File: config.mk
export PLATFORM = asap7
export DESIGN_NAME = pwm_tone_decoder
export DESIGN_NICKNAME = d
export VERILOG_FILES = /design/src/rtl/pwm_tone_decoder.sv
export SDC_FILE = /design/constraint.sdc
export NUM_CORES = 1
export LEC_CHECK = 0
export BUFFER_PORTS_ARGS = -buffer_cell BUFx2_ASAP7_75t_R
export CAP_MARGIN = 5
export CELL_PAD_IN_SITES_DETAIL_PLACEMENT = 0
export CELL_PAD_IN_SITES_GLOBAL_PLACEMENT = 2
export CORE_UTILIZATION = 46
export CORNER = BC
export DETAILED_ROUTE_END_ITERATION = 16
export GPL_TIMING_DRIVEN = 0
export PLACE_DENSITY_LB_ADDON = 0.1
export SLEW_MARGIN = 20
export SYNTH_ARGS = -nofsm -noshare
export SYNTH_HDL_FRONTEND = slang
export SYNTH_SLANG_ARGS = --single-unit
File: constraint.sdc
# times in ps, capacitances in fF
create_clock -name clk -period 845 [get_ports clk]
set_clock_uncertainty 10 [all_clocks]
set_input_delay 0 -clock clk [delete_from_list [all_inputs] [get_ports clk]]
set_output_delay 0 -clock clk [all_outputs]
set_load 3 [all_outputs]
File: src/rtl/pwm_tone_decoder.sv
// pwm_tone_decoder: measures tone period/duration and rests on a PWM input.
// Define PWM_TONE_DECODER_GLITCH_FILTER_EN to enable the input glitch filter.
module pwm_tone_decoder #(
  parameter int CLK_FREQ       = 50000000,
  parameter int PERIOD_WIDTH   = 24,
  parameter int DURATION_WIDTH = 32,
  parameter int SILENCE_CYCLES = CLK_FREQ / 20,
  parameter int TOLERANCE      = 4,
  parameter int GLITCH_CYCLES  = 4
) (
  input  logic                      clk,
  input  logic                      reset,
  input  logic                      pwm_in,
  output logic                      evt_valid,
  input  logic                      evt_ready,
  output logic [PERIOD_WIDTH-1:0]   evt_period,
  output logic [DURATION_WIDTH-1:0] evt_duration,
  output logic                      evt_is_rest,
  output logic                      overflow
);

  localparam int PW = PERIOD_WIDTH;
  localparam int DW = DURATION_WIDTH;
  localparam logic [DW-1:0] SIL = DW'(SILENCE_CYCLES);
  localparam logic [PW-1:0] TOL = PW'(TOLERANCE);

  typedef enum logic [1:0] {
    IDLE,
    ACQUIRE,
    TONE
  } state_t;

  logic s1;
  logic s2;
  logic lvl;
  logic lvl_d;
  logic edge_pulse;

  always_ff @(posedge clk or posedge reset) begin
    if (reset) begin
      s1 <= 1'b0;
      s2 <= 1'b0;
    end else begin
      s1 <= pwm_in;
      s2 <= s1;
    end
  end

`ifdef PWM_TONE_DECODER_GLITCH_FILTER_EN
  localparam int GCW = $clog2(GLITCH_CYCLES + 1);

  logic [GCW-1:0] gcnt;
  logic           filt;

  // level is taken only after GLITCH_CYCLES consecutive differing samples
  always_ff @(posedge clk or posedge reset) begin
    if (reset) begin
      filt <= 1'b0;
      gcnt <= '0;
    end else if (s2 == filt) begin
      gcnt <= '0;
    end else if (gcnt == GCW'(GLITCH_CYCLES - 1)) begin
      filt <= s2;
      gcnt <= '0;
    end else begin
      gcnt <= gcnt + GCW'(1);
    end
  end

  assign lvl = filt;
`else
  logic unused_glitch;

  assign unused_glitch = (GLITCH_CYCLES > 0);
  assign lvl = s2;
`endif

  always_ff @(posedge clk or posedge reset) begin
    if (reset) begin
      lvl_d <= 1'b0;
    end else begin
      lvl_d <= lvl;
    end
  end

  assign edge_pulse = lvl & ~lvl_d;

  // gap = cycles since the last edge, so on an edge it equals the period
  logic [DW-1:0] gap;

  always_ff @(posedge clk or posedge reset) begin
    if (reset) begin
      gap <= '0;
    end else if (edge_pulse) begin
      gap <= DW'(1);
    end else if (~&gap) begin
      gap <= gap + DW'(1);
    end
  end

  logic [PW-1:0] meas;
  logic          timeout;

  assign meas    = gap[PW-1:0];
  assign timeout = (gap >= SIL);

  state_t        state_q;
  state_t        state_d;
  logic [PW-1:0] ref_q;
  logic [PW-1:0] ref_d;
  logic [DW-1:0] dur_q;
  logic [DW-1:0] dur_d;
  logic          prior_q;
  logic          prior_d;

  logic [PW-1:0] dev;
  logic [DW:0]   sum;
  logic [DW-1:0] dur_sum;

  assign dev     = (meas >= ref_q) ? meas - ref_q : ref_q - meas;
  assign sum     = {1'b0, dur_q} + {1'b0, DW'(meas)};
  assign dur_sum = sum[DW] ? '1 : sum[DW-1:0];

  logic          emit;
  logic [PW-1:0] emit_period;
  logic [DW-1:0] emit_dur;
  logic          emit_rest;

  always_comb begin
    state_d     = state_q;
    ref_d       = ref_q;
    dur_d       = dur_q;
    prior_d     = prior_q;
    emit        = 1'b0;
    emit_period = '0;
    emit_dur    = '0;
    emit_rest   = 1'b0;
    unique case (state_q)
      IDLE: begin
        if (edge_pulse) begin
          state_d = ACQUIRE;
          if (prior_q && timeout) begin
            emit      = 1'b1;
            emit_dur  = gap;
            emit_rest = 1'b1;
          end
        end
      end
      ACQUIRE: begin
        if (edge_pulse) begin
          ref_d   = meas;
          dur_d   = DW'(meas);
          state_d = TONE;
        end else if (timeout) begin
          state_d = IDLE;
        end
      end
      TONE: begin
        if (edge_pulse) begin
          if (dev <= TOL) begin
            dur_d = dur_sum;
          end else begin
            emit        = 1'b1;
            emit_period = ref_q;
            emit_dur    = dur_q;
            ref_d       = meas;
            dur_d       = DW'(meas);
          end
        end else if (timeout) begin
          emit        = 1'b1;
          emit_period = ref_q;
          emit_dur    = dur_q;
          prior_d     = 1'b1;
          state_d     = IDLE;
        end
      end
      default: begin
        state_d = IDLE;
      end
    endcase
  end

  always_ff @(posedge clk or posedge reset) begin
    if (reset) begin
      state_q <= IDLE;
      ref_q   <= '0;
      dur_q   <= '0;
      prior_q <= 1'b0;
    end else begin
      state_q <= state_d;
      ref_q   <= ref_d;
      dur_q   <= dur_d;
      prior_q <= prior_d;
    end
  end

  // a new event while one is stalled is dropped and flagged
  always_ff @(posedge clk or posedge reset) begin
    if (reset) begin
      evt_valid    <= 1'b0;
      evt_period   <= '0;
      evt_duration <= '0;
      evt_is_rest  <= 1'b0;
      overflow     <= 1'b0;
    end else if (emit) begin
      if (!evt_valid || evt_ready) begin
        evt_valid    <= 1'b1;
        evt_period   <= emit_period;
        evt_duration <= emit_dur;
        evt_is_rest  <= emit_rest;
      end else begin
        overflow <= 1'b1;
      end
    end else if (evt_ready) begin
      evt_valid <= 1'b0;
    end
  end

endmodule
==> impl_metrics.json <==
{
  "cts-root-buf": "BUFx4",
  "dpl-instance-area_um2": 203,
  "reg2reg_to": "ref_q[9]$_DFFE_PP0P_",
  "dp.final_hpwl_mm": 4.10,
  "clockPowerShare_pct": 18.4,
  "powerDensity_mw_per_mm2": 6810,
  "worstMarginPinSlew_ps": 163,
  "synth_seq_cells": 153,
  "grt_pass1_wl_mm": 7.77,
  "grt_max_degree": 44,
  "tritoncts": "done",
  "cap_viol_max_count": 0,
  "p_switching_uw": 613,
  "hold_path_end": "evt_is_rest$_DFFE_PP0P_",
  "design_area_um2": 210,
  "vias_per_cell": 8.35,
  "critPathArrivalTime_ps": 563,
  "tns_ps": 0,
  "post-route-util_pct": 52.2,
  "start_kind": "flip-flop",
  "topRoutingLayerUsed": "M5",
  "start_util_pct": 46.4,
  "clk_latency_ps": 68,
  "r2r_cells": 15,
  "nets": 1693,
  "rr_startpoint": "gap[17]$_DFFE_PP0P_",
  "power_leakage_uw": 0.123,
  "hold_buffers": 21,
  "pwr-share-seq_pct": 23.5,
  "grt_usage_pct": 13.3,
  "outcome": "complete, no violations",
  "vias": 15447,
  "intPower_uw": 814,
  "drc": 0,
  "slew_violations": 0,
  "rows": 74,
  "cts.path.max_buffers": 2,
  "cts.sinks": 153,
  "numCtsBuffers": 17,
  "seq_area_frac_synth_pct": 31.1,
  "area_growth_pct": 12.5,
  "grt_pass1_vias": 12952,
  "critPathKind": "flip-flop to flip-flop",
  "wl_m3_mm": 2.55,
  "fp.dieH_um": 22.1,
  "swShare_pct": 42.9,
  "cp.required_ps": 887,
  "wl_m4_um": 516,
  "synth.distinct_cells": 51,
  "clock.fmax_mhz": 1920,
  "boundaryPins": 63,
  "hold_depth": 8,
  "cts_resized": 0,
  "n_antenna_cell": 0,
  "postCtsSetupBuffers": 0,
  "drtPass1Iterations": 4,
  "wl_per_cell_um": 2.90,
  "relSlewSlack_pct": 49.1,
  "yosys_warnings": 1,
  "crit_fanout": 10,
  "postRouteAntennaNets": 0,
  "ys_async_sr_fraction_pct": 100,
  "power_frac_comb_pct": 58.0,
  "r2r_slack_ps": 324,
  "drive_gt1_share_pct": 36.2,
  "die_w_um": 22.1,
  "cp-end-kind": "flip-flop",
  "layout_common_cells": "189 x INVx1, 153 x DFFASRHQNx1, 153 x TIEHIx1, 145 x BUFx2, 112 x AO21x1",
  "min_period_ps": 521,
  "place_congestion": 0.623,
  "irDropWorstVdd_mv": 2.00,
  "synth-main-ff-cell": "DFFASRHQNx1",
  "syn_area_per_cell_um2": 0.130,
  "wirelength_mm": 5.36,
  "numPortBuffers": 62,
  "min_from": "evt_ready",
  "htree_levels": 4,
  "mostFrequentLayoutCell": "INVx1",
  "netlist_instances": 1431,
  "setup_violations": 0,
  "drt_iter0_markers": 400,
  "finalHoldViolCount": 0,
  "rsz0062_at_grt": "no",
  "path_clk_slew_ps": 13,
  "grt_overflow": 0,
  "dieArea_um2": 490,
  "hold_path_class": "input port to flip-flop",
  "m2Wirelength_mm": 2.20,
  "syn_area_um2": 186,
  "fin_crit_sh_pct": 61.7,
  "design.core.area_um2": 401
}
==> cell usage after synthesis, drive strengths merged (22+ instances only) <==
| master | number | share of area [%] |
|---|---|---|
| AND4 | 28 | 1.5 |
| BUF | 89 | 4.0 |
| OA211 | 27 | 1.7 |
| AO222 | 34 | 3.2 |
| OAI21 | 42 | 2.6 |
| AO22 | 44 | 3.3 |
| AND2 | 90 | 4.2 |
| DFFASRHQN | 153 | 31 |
| NAND2 | 96 | 4.5 |
| XOR2 | 22 | 1.9 |
| AO21 | 114 | 5.4 |
| AND3 | 71 | 3.4 |
| INV | 194 | 4.6 |
| OR3 | 63 | 3.0 |
| OA21 | 59 | 3.2 |
| MAJ | 34 | 2.4 |
| AOI21 | 34 | 2.1 |
| XNOR2 | 40 | 3.5 |
| OR2 | 34 | 1.6 |
==> power groups by stage <==
stage	Sequential [uW]	Clock, uW	Combinational [uW]
after floorplan	335	0	696
after global placement	342	0	813
after detailed placement	340	0	817
after CTS	336	266	823
after global routing	340	275	856
final	336	263	828
==> critical path: stages, from the launching register on <==
cell         delay (ps)
DFFASRHQNx1          47
BUFx4f               22
INVx1                23
AO22x1               30
AO32x1               31
AO21x1               31
OR3x2                38
BUFx2                32
AO221x1              29
OA211x2              28
AND5x2               21
BUFx3                26
NAND3x1              41
BUFx2                36
AO21x1               20
OA21x2               16
==> registers in the layout, summed over array words and instances (netlist names) <==
name	count
state_q	2
evt_valid	1
evt_is_rest	1
lvl_d	1
evt_period	24
overflow	1
ref_q	24
s1	1
gap	32
prior_q	1
evt_duration	32
dur_q	32
lvl	1
==> worst max-delay path by stage <==
stage	cells after the start	startpoint	to	slack [ps]
floorplan	16	gap[21]$_DFFE_PP0P_	ref_q[6]$_DFFE_PP0P_	405
global placement	16	gap[11]$_DFFE_PP0P_	ref_q[9]$_DFFE_PP0P_	340
detailed placement	15	gap[21]$_DFFE_PP0P_	ref_q[9]$_DFFE_PP0P_	341
CTS	16	gap[11]$_DFFE_PP0P_	ref_q[9]$_DFFE_PP0P_	337
global route	16	gap[11]$_DFFE_PP0P_	ref_q[9]$_DFFE_PP0P_	316
finish	15	gap[17]$_DFFE_PP0P_	ref_q[9]$_DFFE_PP0P_	324
==> logic make-up (layout without fill, tap and decap cells) <==
| kind of cell | Yosys count | count (layout) | synth area share, % |
|---|---|---|---|
| AOI/OAI and AO/OA | 450 | 450 | 30.0 |
| and+or+nand+nor | 447 | 447 | 22.4 |
| buffers and inverters | 283 | 401 | 8.63 |
| DFF | 153 | 153 | 31.1 |
| xor gates and xnor gates | 62 | 62 | 5.37 |
| adders and majority gates | 35 | 35 | 2.50 |
| other | 1 | 153 | 0.0235 |
==> layout make-up <==
type	instances	area (um^2)
clock inverter	12	1.25
timing repair buffer	86	7.01
tap	148	4.32
buffer	89	7.52
clock buffer	20	4.01
tie	153	6.69
multi-input combinational	994	112
sequential	153	58.0
inverter	194	8.59
fill	2198	192
==> routing by layer <==
layer  up-vias  GRT usage, %
M7           -             0
M6           0             0
M5           0          2.79
M4          75          3.57
M3         937          25.7
M2        8956          33.0
M1        5479             -
==> through the flow <==
step / instances / total power (uW) / hold slack, ps / setup slack (ps)
after floorplan: 1583 / 1030 / -20.0 / 405
after global placement: 1793 / 1160 / -8.90 / 340
after detailed placement: 1796 / 1160 / -8.77 / 341
after CTS: 1849 / 1420 / 1.65 / 337
after global routing: 1849 / 1470 / 3.45 / 316
final: 1849 / 1430 / 8.46 / 324
Note: power is estimated with default switching activity, not from simulation.
